--- config.mk ---
export PLATFORM = asap7
export DESIGN_NAME = ulam_core
export DESIGN_NICKNAME = d
export VERILOG_FILES = /design/src/rtl/ulam_pkg.sv /design/src/rtl/ulam_step.sv /design/src/rtl/ulam_core.sv
export SDC_FILE = /design/constraint.sdc
export NUM_CORES = 1
export LEC_CHECK = 0
export ABC_CLOCK_PERIOD_IN_PS = 300
export BUFFER_PORTS_ARGS = -buffer_cell BUFx2_ASAP7_75t_R
export CORE_MARGIN = 3
export CORE_UTILIZATION = 41
export CORNER = BC
export CTS_CLUSTER_DIAMETER = 5
export DETAILED_ROUTE_END_ITERATION = 8
export PLACE_DENSITY_LB_ADDON = 0.2
export SLEW_MARGIN = 20
export SYNTH_ARGS = -nofsm -noshare
export SYNTH_HDL_FRONTEND = slang
export SYNTH_SLANG_ARGS = --single-unit
--- constraint.sdc ---
# times in ps, capacitances in fF
create_clock -name clock -period 300 [get_ports clock]
set_clock_uncertainty 20 [all_clocks]
set_input_delay 15 -clock clock [delete_from_list [all_inputs] [get_ports clock]]
set_output_delay 15 -clock clock [all_outputs]
set_load 0.5 [all_outputs]
--- src/rtl/ulam_pkg.sv ---
// Shared types, default sizes and the Ulam step function for the ulam datapath.
package ulam_pkg;

  localparam int ULAM_WIDTH    = 16;
  localparam int ULAM_STEP_W   = 10;
  localparam int ULAM_WD_LIMIT = 1000;
  localparam int MAX_W         = 32;

  typedef enum logic [1:0] {
    IDLE,
    ITER,
    DONE,
    ALERT
  } state_t;

  typedef struct packed {
    logic             ovf;
    logic [MAX_W-1:0] nxt;
  } step_t;

  // 3n+1 is formed two bits wider than MAX_W so it cannot wrap;
  // ovf flags any result that does not fit in w bits.
  function automatic step_t ulam_next(
    input logic [MAX_W-1:0] n,
    input int unsigned      w
  );
    logic [MAX_W+1:0] t;
    step_t r;
    if (n[0])
      t = ({2'b00, n} << 1) + {2'b00, n} + (MAX_W+2)'(1);
    else
      t = {3'b000, n[MAX_W-1:1]};
    r.nxt = t[MAX_W-1:0];
    r.ovf = (t >> w) != '0;
    return r;
  endfunction

endpackage

--- src/rtl/ulam_step.sv ---
// Combinational Ulam step: next value, overflow and reached-one flags.
module ulam_step
  import ulam_pkg::*;
#(
  parameter int WIDTH = ULAM_WIDTH
) (
  input  logic [WIDTH-1:0] n,
  output logic [WIDTH-1:0] next,
  output logic             ovf,
  output logic             is_one
);

  step_t s;

  assign s      = ulam_next(MAX_W'(n), WIDTH);
  assign next   = s.nxt[WIDTH-1:0];
  assign ovf    = s.ovf;
  assign is_one = (next == WIDTH'(1));

  if (WIDTH < MAX_W) begin : g_hi
    logic unused_hi;
    assign unused_hi = ^s.nxt[MAX_W-1:WIDTH];
  end

endmodule

--- src/rtl/ulam_core.sv ---
// Ulam sequence datapath: FSM, value/step registers and watchdog.
// Optional peak tracking output when ULAM_PEAK_EN is defined.
module ulam_core
  import ulam_pkg::*;
#(
  parameter int WIDTH          = ULAM_WIDTH,
  parameter int STEP_W         = ULAM_STEP_W,
  parameter int WATCHDOG_LIMIT = ULAM_WD_LIMIT
) (
  input  logic              clock,
  input  logic              reset,
  input  logic              clear,
  input  logic              enable,
  input  logic              go,
  input  logic              run,
  input  logic [WIDTH-1:0]  seed,
  output logic [WIDTH-1:0]  value,
  output logic [STEP_W-1:0] steps,
  output logic              done,
  output logic              alert,
  output logic              busy
`ifdef ULAM_PEAK_EN
  ,
  output logic [WIDTH-1:0]  peak
`endif
);

  state_t            state, state_d;
  logic [WIDTH-1:0]  value_d;
  logic [STEP_W-1:0] steps_d, steps_inc;
  logic              done_d, alert_d;
  logic [WIDTH-1:0]  next;
  logic              ovf, is_one;

  ulam_step #(.WIDTH(WIDTH)) u_step (
    .n      (value),
    .next   (next),
    .ovf    (ovf),
    .is_one (is_one)
  );

  assign steps_inc = steps + STEP_W'(1);
  assign busy      = (state == ITER);

`ifdef ULAM_PEAK_EN
  logic [WIDTH-1:0] peak_d;
`endif

  always_comb begin
    state_d = state;
    value_d = value;
    steps_d = steps;
    done_d  = done;
    alert_d = alert;
`ifdef ULAM_PEAK_EN
    peak_d  = peak;
`endif
    if (clear) begin
      state_d = IDLE;
      value_d = '0;
      steps_d = '0;
      done_d  = 1'b0;
      alert_d = 1'b0;
`ifdef ULAM_PEAK_EN
      peak_d  = '0;
`endif
    end else begin
      unique case (state)
        IDLE: begin
          if (go && enable) begin
            value_d = seed;
            steps_d = '0;
`ifdef ULAM_PEAK_EN
            peak_d  = seed;
`endif
            unique case (1'b1)
              (seed == '0): begin
                alert_d = 1'b1;
                state_d = ALERT;
              end
              (seed == WIDTH'(1)): begin
                done_d  = 1'b1;
                state_d = DONE;
              end
              default: state_d = ITER;
            endcase
          end
        end
        ITER: begin
          if (run) begin
            if (ovf) begin
              alert_d = 1'b1;
              state_d = ALERT;
            end else begin
              value_d = next;
              steps_d = steps_inc;
`ifdef ULAM_PEAK_EN
              if (next > peak) peak_d = next;
`endif
              // Reaching one on the limit step wins over the watchdog.
              unique case (1'b1)
                is_one: begin
                  done_d  = 1'b1;
                  state_d = DONE;
                end
                (steps_inc == STEP_W'(WATCHDOG_LIMIT)): begin
                  alert_d = 1'b1;
                  state_d = ALERT;
                end
                default: ;
              endcase
            end
          end
        end
        DONE:  ;
        ALERT: ;
      endcase
    end
  end

  always_ff @(posedge clock) begin
    if (reset) begin
      state <= IDLE;
      value <= '0;
      steps <= '0;
      done  <= 1'b0;
      alert <= 1'b0;
`ifdef ULAM_PEAK_EN
      peak  <= '0;
`endif
    end else begin
      state <= state_d;
      value <= value_d;
      steps <= steps_d;
      done  <= done_d;
      alert <= alert_d;
`ifdef ULAM_PEAK_EN
      peak  <= peak_d;
`endif
    end
  end

endmodule

### Word-level counts from Yosys, hierarchy flattened

Index checks and enable logic that the tools add are counted.

* memories: 0
* output and inout bits: 29
* flip-flop bits (word level): 30
* latch bits: 0
* bits in writable memories: 0
* bits in read-only memories: 0

* shift-type cells: 0
* div/mod/pow operators: 0
* order comparisons: 0
* add/subtract/negate cells: 3
* bitwise gates (word level): 0
* reduce and logical (&&, ||, !) cells: 10
* multipliers: 0
* equal/unequal tests: 12
* multiplexer cells: 27

Operators by type and width (count)
* two-way mux 16 bit: 3
* adder 34 x 1 -> 34 bit, second input constant: 1
* two-way mux 34 bit: 1
* nonzero test 34 bit: 1
* == test 16 x 1 -> 1 bit, second input constant: 2
* one-hot mux 16 bit (2 select lines): 1
* two-way mux 10 bit: 3
* one-hot mux 10 bit (2 select lines): 1
* adder 17 x 16 -> 18 bit: 1
* zero test 16 bit: 1
* one-hot mux 2 bit (2 select lines): 3
* adder 10 x 1 -> 10 bit, second input constant: 1
* == test 10 bit, second input constant: 1
* two-way mux 1 bit: 10
* != test 2 bit, second input constant: 5
* AND reduction 4 bit: 2
* two-way mux 2 bit: 3
* AND reduction 6 bit: 1
* AND reduction 5 bit: 1
* != test 4 x 1 -> 1 bit, second input constant: 1
* one-hot mux 1 bit (2 select lines): 2
* != test 3 x 1 -> 1 bit, second input constant: 1
* == test 2 x 1 -> 1 bit, second input constant: 1
* zero test 2 bit: 1
* other kinds (4): 4

### Longest topological paths before layout

Gate-level depths: netlist of run 1.

* depth after elaboration: 8
* depth in mapped cells: 13
* gate-level depth less buffers: 10

### Hierarchy

A second synthesis of run 1 with hierarchy kept.

* cells, all modules: 420
* area total of the unflattened synthesis: 47.443 um2

Modules (own cells, without submodules)
* ulam_core: area each 24.859 um2, cells each 210, instances 1, sequential area each 8.748 um2
* ulam_step: area each 22.584 um2, cells each 210, instances 1, sequential area each 0.000 um2

### Worst setup path before layout of run 1

No wires, ideal clock.

* path kind: register to register
* start point: reg value[7]
* end point: reg state[0]
* clock period less this slack: 327.4 ps
* stages on the path, launching flop included: 11
* arrival: 292.4 ps
* required time: 265.0 ps
* buffers on the path: 1
* setup slack: -27.4 ps
* cell sequence: DFFHQNx1 BUFx2 OR5x1 AO221x2 OA211x2 NOR3x1 AND5x2 AND4x1 OR3x1 OA31x2 AO21x2

* longest elaborated chain between the ends: 8
* elaborated cells on any way between the ends: 11

RTL lines
* from (decl): line ulam_core.sv:17 `output logic [WIDTH-1:0] value,`
* from (signal assigned): line ulam_core.sv:133 `value <= value_d;`
* adder 17 x 16 -> 18 bit: line ulam_pkg.sv:30 `t = ({2'b00, n} << 1) + {2'b00, n} + (MAX_W+2)'(1);`
* adder 34 x 1 -> 34 bit: line ulam_pkg.sv:30
* two-way mux 34 bit (*): line ulam_pkg.sv:29 `if (n[0])`
* == test 16 x 1 -> 1 bit: line ulam_step.sv:18 `assign is_one = (next == WIDTH'(1));`
* one-hot mux 2 bit (2 select lines): line ulam_core.sv:101 `unique case (1'b1)`
* two-way mux 2 bit: line ulam_core.sv:91 `if (ovf) begin`
* two-way mux 2 bit: line ulam_core.sv:90 `if (run) begin`
* one-hot mux 2 bit (2 select lines): line ulam_core.sv:68 `unique case (state)`
* to (signal assigned): line ulam_core.sv:132 `state <= state_d;`
* to (decl): line ulam_core.sv:28 `state_t state, state_d;`

Mark *: on every way between the ends. The rest lies on a longest branch, timed or not. The select of a mux whose other input is x is not followed.
A chain may end at the register's enable or synchronous reset.

### Worst setup path in the final report of run 1

* start point: reg value[5]
* end point: reg done

* longest elaborated chain between the ends: 6
* elaborated cells on any way between the ends: 8

RTL lines
* adder 17 x 16 -> 18 bit: line ulam_pkg.sv:30
* adder 34 x 1 -> 34 bit: line ulam_pkg.sv:30
* two-way mux 34 bit (*): line ulam_pkg.sv:29
* nonzero test 34 bit / == test 16 x 1 -> 1 bit (equally long branches): line ulam_pkg.sv:34, ulam_step.sv:18
* != test 2 bit (no source line) / != test 2 x 1 -> 1 bit (equally long branches)
* AND reduction 6 bit (no source line) (*)
* to (signal assigned): line ulam_core.sv:135 `done <= done_d;`
* to (decl): line ulam_core.sv:19 `output logic done,`

Mark *: on every way between the ends. The rest lies on a longest branch, timed or not.

==> results.txt, run 1 <==
----------------------------------------------------
[Layout]
  Share of final-layout standard cells stronger than drive strength 1 ... 0.558
  Total number of nets in the final design ... just under 600
  Antenna diode count ... 0
  Area delta synth->final ... 28.6%

[Outcome]
  Run status ... complete, but fails checks
  Failing checks ... setup timing

[Drt]
  DR DRC count ... 0
  Drt first-iter violations ... 88
  TritonRoute pass-1 iters ... 4
  Number of vias in the routed layout ... 4,575
  Post-route antenna net violation count ... 0
  Mean routed wirelength per cell ... 2.21 microns
  Mean number of vias per cell ... 7.09
  Wirelength, routed ... 1420 microns

[Clock network]
  Clock sinks ... 30
  Number of levels in the clock H-tree ... 2
  Clock tree from TritonCTS ... built
  Clock latency on the worst-skew pair ... ~42 ps
  Root Driver ... BUFx4_ASAP7_75t_R
  Register clock-pin slew on the reported worst setup and hold paths ... 17 ps
  Number of buffers created by CTS ... 5
  Number of buffers on the longest clock path ... 2

[Power and ir drop]
  Maximum vdd ir drop ... 3.35 mV
  Leak Pwr ... 50.8 nW
  Power density of the placed cells ... 7070 nW/um^2
  PnR Total Power ... 0.000456 W

[Die]
  Standard-cell row count ... 40
  Die footprint ... just under 300 sq um
  Die width ... between 15 and 20 microns
  I/O Pins ... 51
  Effective utilization at floorplan ... 0.422
  Area of the core ... 119 sq um
  Die outline height ... 17.1 microns

[GRT]
  Maximum number of pins on one net before global-route repair ... 29
  GRT Total Usage ... 0.0576
  First-pass GRT wire length ... 2190 microns
  Global-route congestion overflow total ... 0
  Number of global-route vias before repair ... 4,279

[Timing]
  Hold violation count in the final report ... 0
  Shortest period the worst path allows ... ~340 ps
  Max-Slew Margin vs Limit ... 0.704
  Unrepaired setup endpoints after global routing ... true
  Fin. max-slew vios ... 0
  Maximum clock rate ... 2.96 GHz
  Worst slew pin tran ... 94.9 ps
  Crit share post-route ... 1.12
  Worst hold slack ... 1.77 ps
  Slack of the critical path ... -37.4 ps
  Count of endpoints failing setup in the final report ... 29

[Synthesis]
  Netlist Area Pre-Place ... 50.2 sq um
  Yosys warns ... 1
  Area share of the largest cell type after synthesis ... 0.174
  Number of synthesized register bits ... 30
  Unique masters post-synth ... 49
  Cell count after synthesis ... 428
  Post-Synthesis Mean Instance Area ... 0.117 sq um
  Main area contributors after synthesis ... DFFHQNx1_ASAP7_75t_R 17%, AO21x1_ASAP7_75t_R 7.5%, OA211x2_ASAP7_75t_R 5.3%
  Leading area contributor after synthesis ... DFFHQNx1_ASAP7_75t_R
  Number of nets in the synthesized netlist ... 450
  Sequential cell area fraction in the yosys report ... 0.174

[Run]
  Number of maximum-capacitance constraint violations ... 0

[Place]
  HPWL Detailed ... roughly 1100 microns
  Port Buf Inserts ... 50
  Routability Congestion ... 0.554
  Dpl ws ... -35.2 ps

[Critical path]
  Startpoint type of the worst setup path ... flip-flop
  Worst Setup End Kind ... flip-flop
  Required time of the critical path ... 310 ps
  Maximum fanout encountered on the critical timing path ... 7
  Critical path class ... flip-flop to flip-flop
  Data arrival time of the critical path ... 347 ps

[Worst hold path]
  Path category of the worst min-delay check ... primary input to flip-flop

----------------------------------------------------
-- per-stage QoR --
stage / area [sq um] / setup TNS, ps / instances / util
final: 64.5 / -820 / 645 / 0.542
after global routing: 64.5 / -977 / 645 / 0.542
after CTS: 64.3 / -739 / 643 / 0.540
after detailed placement: 60.5 / -764 / 605 / 0.508
after global placement: 60.5 / -733 / 605 / 0.508
after floorplan: 50.3 / -397 / 428 / -
-- critical path, cell delays in order (launching register included) --
cell and delay, ps:
DFFHQNx1_ASAP7_75t_R 46, BUFx6f_ASAP7_75t_R 20, BUFx6f_ASAP7_75t_R 13, OA21x2_ASAP7_75t_R 17
OA22x2_ASAP7_75t_R 23, OA211x2_ASAP7_75t_R 22, OA211x2_ASAP7_75t_R 32, BUFx3_ASAP7_75t_R 18
AND4x2_ASAP7_75t_R 13, AO221x1_ASAP7_75t_R 25, OR5x1_ASAP7_75t_R 33, OA33x2_ASAP7_75t_R 28
AOI221x1_ASAP7_75t_R 11
-- power by group --
group	internal (W)	leakage, nW	switching (W)	total [W]
Sequential	0.000156	4.98	0.00000449	0.000160
Combinational	0.000102	45.3	0.0000847	0.000187
Clock	0.0000497	0.516	0.0000594	0.000109
-- cell type report --
class / count / area [sq um]
timing repair buffer: 167 / 14.8
multi-input combinational: 327 / 36.3
clock buffer: 6 / 0.627
fill: 675 / 54.5
inverter: 34 / 1.60
sequential: 30 / 8.76
tap: 80 / 2.33
clock inverter: 1 / 0.0729
-- Yosys cell counts (all sizes together) --
cell,n
OR2,13
OR3,26
AND5,4
AOI22,2
AO22,1
AOI211,4
AND4,6
NOR3,3
AND2,30
AND3,13
OAI21,10
AO32,1
BUF,37
OA22,3
OA211,23
XNOR2,14
OA31,2
AO221,4
AOI21,21
OAI22,3
OA21,22
AO211,6
AOI221,2
NOR2,7
AO31,1
DFFHQN,30
NAND3,1
XOR2,4
OR4,14
INV,34
OA33,1
OR5,14
NAND2,27
AO21,45
-- repair_timing --
| action | in CTS | in global routing |
|---|---|---|
| pin swaps | 37 | 9 |
| hold endpoints to repair | 18 | 0 |
| hold buffers | 12 | 0 |
| setup endpoints to repair | 29 | 29 |
| gates resized for setup | 17 | 2 |
| setup buffers | 15 | 2 |
| gates cloned | 4 | 0 |
-- final timing paths --
kind            start   end  slack [ps]  depth (start not counted)
max          value[5]  done         -37                         12
max reg2reg  value[5]  done         -37                         12
min reg2reg      done  done          26                          1
min           seed[0]  done           2                          5
-- logic make-up (layout without fill, tap and decap cells) --
kind of cell,Yosys count,count (layout),synth area share
AO/OA/AOI/OAI,151,151,0.356
XOR/XNOR,18,18,0.0575
buffers and inverters,71,208,0.105
flip-flops,30,30,0.174
AND/OR/NAND/NOR,158,158,0.307
-- metal layers --
| layer | global-route usage | vias to the layer above | wire length [microns] |
|---|---|---|---|
| M1 | - | 1834 | - |
| M2 | 0.126 | 2464 | 545 |
| M3 | 0.117 | 252 | 683 |
| M4 | 0.0257 | 25 | 164 |
| M5 | 0.00911 | 0 | 31 |
| M6 | 0 | 0 | 0 |
| M7 | 0 | - | 0 |
-- sequential cells by signal, indices dropped and copies added (netlist names) --
signal,cells
done,1
value,16
steps,10
alert,1
state,2
-- cell usage in the layout, fill, tap and decap left out, types with 13 or more instances in the layout --
cell type	netlist	routed
AND2x2_ASAP7_75t_R	30	29
BUFx6f_ASAP7_75t_R	6	18
INVx1_ASAP7_75t_R	27	27
OA21x2_ASAP7_75t_R	22	22
XNOR2x2_ASAP7_75t_R	14	14
AOI21x1_ASAP7_75t_R	21	21
OR3x1_ASAP7_75t_R	22	22
DFFHQNx1_ASAP7_75t_R	30	29
OR4x1_ASAP7_75t_R	13	13
BUFx3_ASAP7_75t_R	3	86
OA211x2_ASAP7_75t_R	23	23
NAND2x1_ASAP7_75t_R	27	27
OR5x1_ASAP7_75t_R	13	13
BUFx2_ASAP7_75t_R	23	62
AO21x1_ASAP7_75t_R	43	42
No activity file was read; power rests on OpenSTA's default activity.
==> run 2: changes to the inputs <==
- ABC_AREA: unset -> 1
==> results.txt, run 2 <==
----------------------------------------------------
[Outcome]
  Run status ... complete, but fails checks
  Failing checks ... setup timing

[Critical path]
  Crit-path slowest cell ... DFFHQNx2_ASAP7_75t_R
  Maximum fanout encountered on the critical timing path ... 9 (+2)
  Worst Setup End Kind ... flip-flop
  Worst setup startpoint ... value[4]
  Required time of the critical path ... 308 ps (-3 ps)
  Critical path class ... flip-flop to flip-flop
  FF-to-FF path depth ... 17 (+5)
  Most numerous cell on the critical path ... NAND2x1_ASAP7_75t_R
  Startpoint type of the worst setup path ... flip-flop
  Capturing point of the worst reg2reg path ... done
  Series of cell instances along the critical path ... XOR2x1, NAND2x1, OAI21x1, AOI21x1, XOR2x2, NAND3x2, NOR2x2, NAND2x2, NOR3x2, NAND2x2, NAND2x1, NAND2x1, OAI21x1, BUFx6f, AOI21x1, NAND2x1, AOI21x1
  Data arrival time of the critical path ... 359 ps (+11 ps)
  Reg2Reg Setup Slack ... -51 ps (-14 ps)
  Startpoint of the worst-slack reg-to-reg timing path ... value[4]
  Last element of the critical path ... done
  Slowest cell delay on critical path ... 53 ps (+7 ps)

[Synthesis]
  Count leader, synth ... INVx1_ASAP7_75t_R
  Unique masters post-synth ... 35 (-29%)
  Main area contributors after synthesis ... DFFHQNx1_ASAP7_75t_R 18%, AOI21x1_ASAP7_75t_R 11%, XOR2x2_ASAP7_75t_R 8.8%
  Most frequently used flop master after synthesis ... DFFHQNx1_ASAP7_75t_R
  Leading area contributor after synthesis ... DFFHQNx1_ASAP7_75t_R
  Post-Synthesis Mean Instance Area ... 0.112 sq um (-4.1%)
  Netlist Area Pre-Place ... 49.1 sq um (-2.0%)
  FFs w/ async S/R, synth ... 0 (unchanged)
  Yosys warns ... 1 (unchanged)
  Number of nets in the synthesized netlist ... 459 (+2.0%)
  Number of synthesized register bits ... 30 (unchanged)
  Sequential cell area fraction in the yosys report ... 0.178 (+0.00362)
  Cell count after synthesis ... 437 (+2.1%)
  Area share of the largest cell type after synthesis ... 0.178 (+0.00362)
  Synth cell count leaders ... 51 x INVx1_ASAP7_75t_R, 49 x NAND2x1_ASAP7_75t_R, 45 x AOI21x1_ASAP7_75t_R

[Die]
  I/O Pins ... 51 (unchanged)
  Die footprint ... 287 sq um (-1.3%)
  Area of the core ... 115 sq um (-3.5%)
  Die width ... 16.9 microns (-0.66%)
  Standard-cell row count ... 39 (-2.5%)
  Effective utilization at floorplan ... 0.428 (+0.00621)
  Die outline height ... 16.9 microns (-0.66%)

[Layout]
  Share of final-layout standard cells stronger than drive strength 1 ... 0.518 (-0.0397)
  Total number of nets in the final design ... 638 (+8.7%)
  Most common library cell in the layout ignoring fill and taps ... BUFx3_ASAP7_75t_R
  Area delta synth->final ... 35.7%
  Commonest cells after routing, fill and taps aside ... 101 x BUFx3_ASAP7_75t_R, 87 x BUFx2_ASAP7_75t_R, 48 x INVx1_ASAP7_75t_R
  Fill count ... 641 (-5.0%)
  Antenna diode count ... 0 (unchanged)
  Register with the most flip-flops ... value
  Biggest regs ... value x16, steps x10, state x2
  Post-layout utilization of the core ... 0.581 (+0.0385)
  Max FFs per register ... 16 (unchanged)
  Final Instance Count excl. Fillers ... 694 (+7.6%)

[GRT]
  First-pass GRT wire length ... 1950 microns (-11%)
  Maximum number of pins on one net before global-route repair ... 21 (-28%)
  GRT Total Usage ... 0.0513 (-0.00627)
  M4 Resource Use GR ... 0.0203 (-0.00536)
  Global-route congestion overflow total ... 0 (unchanged)
  Fraction of M3 tracks used by global routing ... 0.103 (-0.0140)
  GRT M2 Usage ... 0.109 (-0.0167)
  Most heavily used metal layer in global routing ... M2
  Number of global-route vias before repair ... 4,088 (-4.5%)

[Clock network]
  Clock sinks ... 30 (unchanged)
  Register clock-pin slew on the reported worst setup and hold paths ... 14 ps (-3 ps)
  Number of levels in the clock H-tree ... 2 (unchanged)
  Clock tree from TritonCTS ... built
  Number of buffers created by CTS ... 5 (unchanged)
  Number of buffers on the longest clock path ... 2 (unchanged)
  Clock latency on the worst-skew pair ... 41 ps (about the same)
  Root Driver ... BUFx4_ASAP7_75t_R

[Timing]
  Crit share post-route ... 1.17 (+0.0455)
  Hold violation count in the final report ... 0 (unchanged)
  Max-Slew Margin vs Limit ... 0.656 (-0.0480)
  Shortest period the worst path allows ... 351 ps (+13.7 ps)
  Fin. max-slew vios ... 0 (unchanged)
  Maximum clock rate ... 2.85 GHz (-3.9%)
  Unrepaired setup endpoints after global routing ... true
  Worst hold slack ... 2.55 ps (+0.776 ps)
  Worst slew pin tran ... 110 ps (+15.3 ps)
  Count of endpoints failing setup in the final report ... 29 (unchanged)
  Slack of the critical path ... -51.0 ps (-13.7 ps)

[Place]
  HPWL Detailed ... 992 microns (-10%)
  Routability Congestion ... 0.546 (-1.5%)
  Dpl ws ... -56.2 ps (-20.9 ps)
  Number of placed instances, taps included ... 638 (+5.5%)
  Port Buf Inserts ... 50 (unchanged)

[Drt]
  Mean number of vias per cell ... 6.14 (-13%)
  Mean routed wirelength per cell ... 1.74 microns (-21%)
  Number of vias in the routed layout ... 4,259 (-6.9%)
  TritonRoute pass-1 iters ... 2 (-2)
  Wirelength, routed ... 1210 microns (-15%)
  DR DRC count ... 0 (unchanged)
  Drt first-iter violations ... 103 (+17%)
  Post-route antenna net violation count ... 0 (unchanged)

[Power and ir drop]
  Maximum vdd ir drop ... 2.27 mV (-32%)
  Power density of the placed cells ... 6810 nW/um^2 (-3.7%)
  Leak Pwr ... 49.7 nW (-2.2%)
  PnR Total Power ... 0.000454 W (-0.42%)

[Run]
  Number of maximum-capacitance constraint violations ... 0 (unchanged)

[Worst hold path]
  Path category of the worst min-delay check ... primary input to flip-flop

----------------------------------------------------
==> run 2: cell types whose count changed after synthesis, moves of 11 or more <==
cell                 previous run  this run
NOR2x1_ASAP7_75t_R              7        33
AOI21x1_ASAP7_75t_R            21        45
INVx1_ASAP7_75t_R              27        51
XOR2x2_ASAP7_75t_R              4        27
NAND2x1_ASAP7_75t_R            27        49
OA211x2_ASAP7_75t_R            23         2
OR3x1_ASAP7_75t_R              22         2
AND2x2_ASAP7_75t_R             30        14
OAI21x1_ASAP7_75t_R            10        23
OR5x1_ASAP7_75t_R              13         2
==> run 2: per-stage QoR <==
step | TNS, ps | cell area (sq um)
CTS | -1286 | 66.2
finish | -1300 | 66.7
detailed placement | -1492 | 61.7
global route | -1733 | 66.7
floorplan | -1450 | 49.2
global placement | -1439 | 61.7
==> run 2: final cells by class <==
type	instances	area, sq um	share of cell area
clock buffer	7	0.656	0.00984
tap	78	2.27	0.0341
multi-input combinational	325	35.8	0.537
timing repair buffer	195	16.3	0.245
inverter	59	2.78	0.0417
sequential	30	8.82	0.132
==> run 2: layer usage <==
layer	vias up	wire, microns
M3	166	584
M2	2258	462
M7	-	0
M4	48	107
M1	1787	-
M5	0	56
M6	0	0
==> run 2: what timing repair did <==
| item | CTS | global route |
|---|---|---|
| setup buffers | 9 | 4 |
| pin swaps | 10 | 11 |
| gates resized for setup | 12 | 4 |
| hold buffers | 34 | 0 |
| hold endpoints to repair | 24 | 0 |
| cloned | 2 | 0 |
| endpoints found under the setup margin | 29 | 29 |
==> run 2: worst min-delay path by stage <==
stage | from | to | slack [ps] | cells after the start
final | seed[0] | state[0] | 3 | 5
after global routing | seed[0] | state[0] | 2 | 5
after CTS | seed[1] | value[1] | 1 | 4
after detailed placement | seed[3] | value[3] | 14 | 3
after global placement | seed[3] | value[3] | 14 | 3
after floorplan | seed[3] | value[3] | -1 | 2
==> run 2: cells by family after synthesis <==
family,count (synthesis),share of synthesized area
DFF,30,0.178
xor gates and xnor gates,36,0.118
AOI/OAI and AO/OA,144,0.310
buffers and inverters,82,0.0991
and+or+nand+nor,145,0.295
==> run 2: power by group <==
| part | leakage (nW) | internal, W | switching (W) |
|---|---|---|---|
| registers | 5.15 | 0.000158 | 0.00000665 |
| logic | 44.1 | 0.0000999 | 0.0000888 |
| clock network | 0.468 | 0.0000484 | 0.0000523 |
==> run 2: critical path, delay by kind of cell (launching register included) <==
kind / cells / cell delay (ps)
and+or+nand+nor: 9 / 107
DFF: 1 / 53
buffers and inverters: 1 / 23
xor gates and xnor gates: 2 / 58
AOI/OAI and AO/OA: 5 / 71
==> run 3: changes to the inputs <==
- ABC_CLOCK_PERIOD_IN_PS: 300 -> 390
- clock period: 300 -> 390 ps (I/O delays scaled with it)
==> results.txt, run 3 (synthesis results as in run 2) <==
----------------------------------------------------
[Critical path]
  Data arrival time of the critical path ... 389 ps (+31 ps)
  Maximum fanout encountered on the critical timing path ... 15 (+6)
  Series of cell instances along the critical path ... XOR2x1, NAND2x1, OAI21x1, AOI21x1, XOR2x2, NAND3x2, NOR2x2, NAND2x2, NOR3x2, NAND2x2, NAND2x1, NAND2x1, OAI21x1, BUFx6f, OR3x1, AOI21x1
  Slowest cell delay on critical path ... 57 ps (+4 ps)
  Worst Setup End Kind ... flip-flop
  Most numerous cell on the critical path ... NAND2x1_ASAP7_75t_R
  Crit-path slowest cell ... DFFHQNx2_ASAP7_75t_R
  Required time of the critical path ... 399 ps (+91 ps)
  Critical path class ... flip-flop to flip-flop
  Worst Path Buf+Inv ... 1 (unchanged)
  Startpoint type of the worst setup path ... flip-flop
  CP delay by family, top ... simple AND/OR/NAND/NOR gates

[Timing]
  Worst slew pin tran ... 123 ps (+13.1 ps)
  Count of endpoints failing setup in the final report ... 0 (-100%)
  Shortest period the worst path allows ... 381 ps (+29.7 ps)
  Crit share post-route ... 0.976 (-0.194)
  Worst hold slack ... 1.63 ps (-0.913 ps)
  Hold violation count in the final report ... 0 (unchanged)
  Unrepaired setup endpoints after global routing ... true
  Maximum clock rate ... 2.63 GHz (-7.8%)
  Max-Slew Margin vs Limit ... 0.615 (-0.0409)
  Sum of negative setup slack ... 0 ps (+1300 ps)
  Fin. max-slew vios ... 0 (unchanged)

[GRT]
  GRT Total Usage ... 0.0471 (-0.00424)
  Maximum number of pins on one net before global-route repair ... 21 (unchanged)
  Global-route congestion overflow total ... 0 (unchanged)
  First-pass GRT wire length ... 1770 microns (-9.2%)
  Number of global-route vias before repair ... 3,620 (-11%)

[Place]
  Routability Congestion ... 0.528 (-3.3%)
  Port Buf Inserts ... 50 (unchanged)
  Number of placed instances, taps included ... 554 (-13%)
  HPWL Detailed ... 916 microns (-7.6%)

[Layout]
  Most common library cell in the layout ignoring fill and taps ... BUFx2_ASAP7_75t_R
  Multi-input gate area in the final layout ... 35.5 sq um (-0.81%)
  Register with the most flip-flops ... value
  Share of final-layout standard cells stronger than drive strength 1 ... 0.417 (-0.101)
  Area delta synth->final ... 18.6%
  Biggest regs ... value x16, steps x10, state x2
  Antenna diode count ... 0 (unchanged)
  Register area ... 8.84 sq um (+0.17%)
  Max FFs per register ... 16 (unchanged)
  Commonest cells after routing, fill and taps aside ... 79 x BUFx2_ASAP7_75t_R, 50 x INVx1_ASAP7_75t_R, 49 x NAND2x1_ASAP7_75t_R
  Total number of nets in the final design ... 541 (-15%)
  Post-layout utilization of the core ... 0.507 (-0.0732)
  Fill count ... 665 (+3.7%)
  Final Instance Count excl. Fillers ... 598 (-14%)

[Drt]
  Mean routed wirelength per cell ... 1.89 microns (+8.5%)
  TritonRoute pass-1 iters ... 2 (unchanged)
  Wirelength, routed ... 1130 microns (-6.5%)
  Post-route antenna net violation count ... 0 (unchanged)
  DR DRC count ... 0 (unchanged)
  Number of vias in the routed layout ... 3,848 (-9.7%)
  Mean number of vias per cell ... 6.43 (+4.9%)
  Drt first-iter violations ... 115 (+12%)

[Clock network]
  Clock sinks ... 30 (unchanged)
  Clock latency on the worst-skew pair ... 42 ps (about the same)
  Clock tree from TritonCTS ... built
  Number of buffers on the longest clock path ... 2 (unchanged)
  Number of buffers created by CTS ... 5 (unchanged)
  Number of levels in the clock H-tree ... 2 (unchanged)
  Root Driver ... BUFx4_ASAP7_75t_R
  Register clock-pin slew on the reported worst setup and hold paths ... 17 ps (+3 ps)

[Power and ir drop]
  PnR Total Power ... 0.000378 W (-17%)
  Power density of the placed cells ... 6490 nW/um^2 (-4.7%)
  Maximum vdd ir drop ... 3.63 mV (+60%)
  Leak Pwr ... 38.9 nW (-22%)

[Die]
  Standard-cell row count ... 39 (unchanged)
  I/O Pins ... 51 (unchanged)
  Die width ... 16.9 microns (unchanged)
  Die footprint ... 287 sq um (unchanged)
  Effective utilization at floorplan ... 0.428 (unchanged)
  Die outline height ... 16.9 microns (unchanged)
  Area of the core ... 115 sq um (unchanged)

[Outcome]
  Run status ... finished, final reports clean

[Worst hold path]
  Path category of the worst min-delay check ... primary input to flip-flop

[Run]
  Number of maximum-capacitance constraint violations ... 0 (unchanged)

----------------------------------------------------
## run 3: worst reg2reg max path: stages (launching register included)
cell and delay (ps):
DFFHQNx2_ASAP7_75t_R 57, XOR2x1_ASAP7_75t_R 32, NAND2x1_ASAP7_75t_R 15, OAI21x1_ASAP7_75t_R 17, AOI21x1_ASAP7_75t_R 22, XOR2x2_ASAP7_75t_R 31
NAND3x2_ASAP7_75t_R 17, NOR2x2_ASAP7_75t_R 17, NAND2x2_ASAP7_75t_R 15, NOR3x2_ASAP7_75t_R 13, NAND2x2_ASAP7_75t_R 11, NAND2x1_ASAP7_75t_R 11
NAND2x1_ASAP7_75t_R 11, OAI21x1_ASAP7_75t_R 19, BUFx6f_ASAP7_75t_R 26, OR3x1_ASAP7_75t_R 25, AOI21x1_ASAP7_75t_R 10
## run 3: power by group
part           internal, W  switching [W]
logic            0.0000560      0.0000600
clock network    0.0000880      0.0000462
registers         0.000121     0.00000672
total             0.000265       0.000113
## run 3: final cells by class
| cell class | count | share of cell area |
|---|---|---|
| repair buffers | 98 | 0.130 |
| multi-input cells | 325 | 0.610 |
| flip-flops and latches | 30 | 0.152 |
| well taps | 78 | 0.0390 |
| clock buffers | 8 | 0.0223 |
| inverters | 59 | 0.0473 |
## run 3: final timing paths
kind	from	endpoint	slack [ps]	depth (start not counted)
setup / recovery	value[3]	steps[1]	9	16
setup reg to reg	value[3]	steps[1]	9	16
hold / removal	seed[0]	value[0]	2	5
hold reg to reg	alert	alert	17	1
## run 3: layer usage
layer	vias up	wire length [microns]	GRT usage
M1	1594	-	-
M2	2055	438	0.100
M3	157	537	0.0922
M4	40	102	0.0198
M5	2	53	0.0163
M6	0	0	0
M7	-	0	0
## run 3: repair_timing
action | CTS | global route
endpoints found under the hold margin | 18 | 1
resized for setup | 4 | 8
pin swaps | 0 | 1
hold buffers | 28 | 1
setup buffers | 0 | 7
setup endpoints to repair | 3 | 23
## run 3: metrics by stage
step,setup slack [ps],instance area [sq um]
3_3_place_gp,1.90,54.0
4_1_cts,2.25,57.4
6_report,9.29,58.3
3_5_place_dp,-1.45,54.0
2_1_floorplan,29.2,49.1
5_1_grt,-2.65,58.3
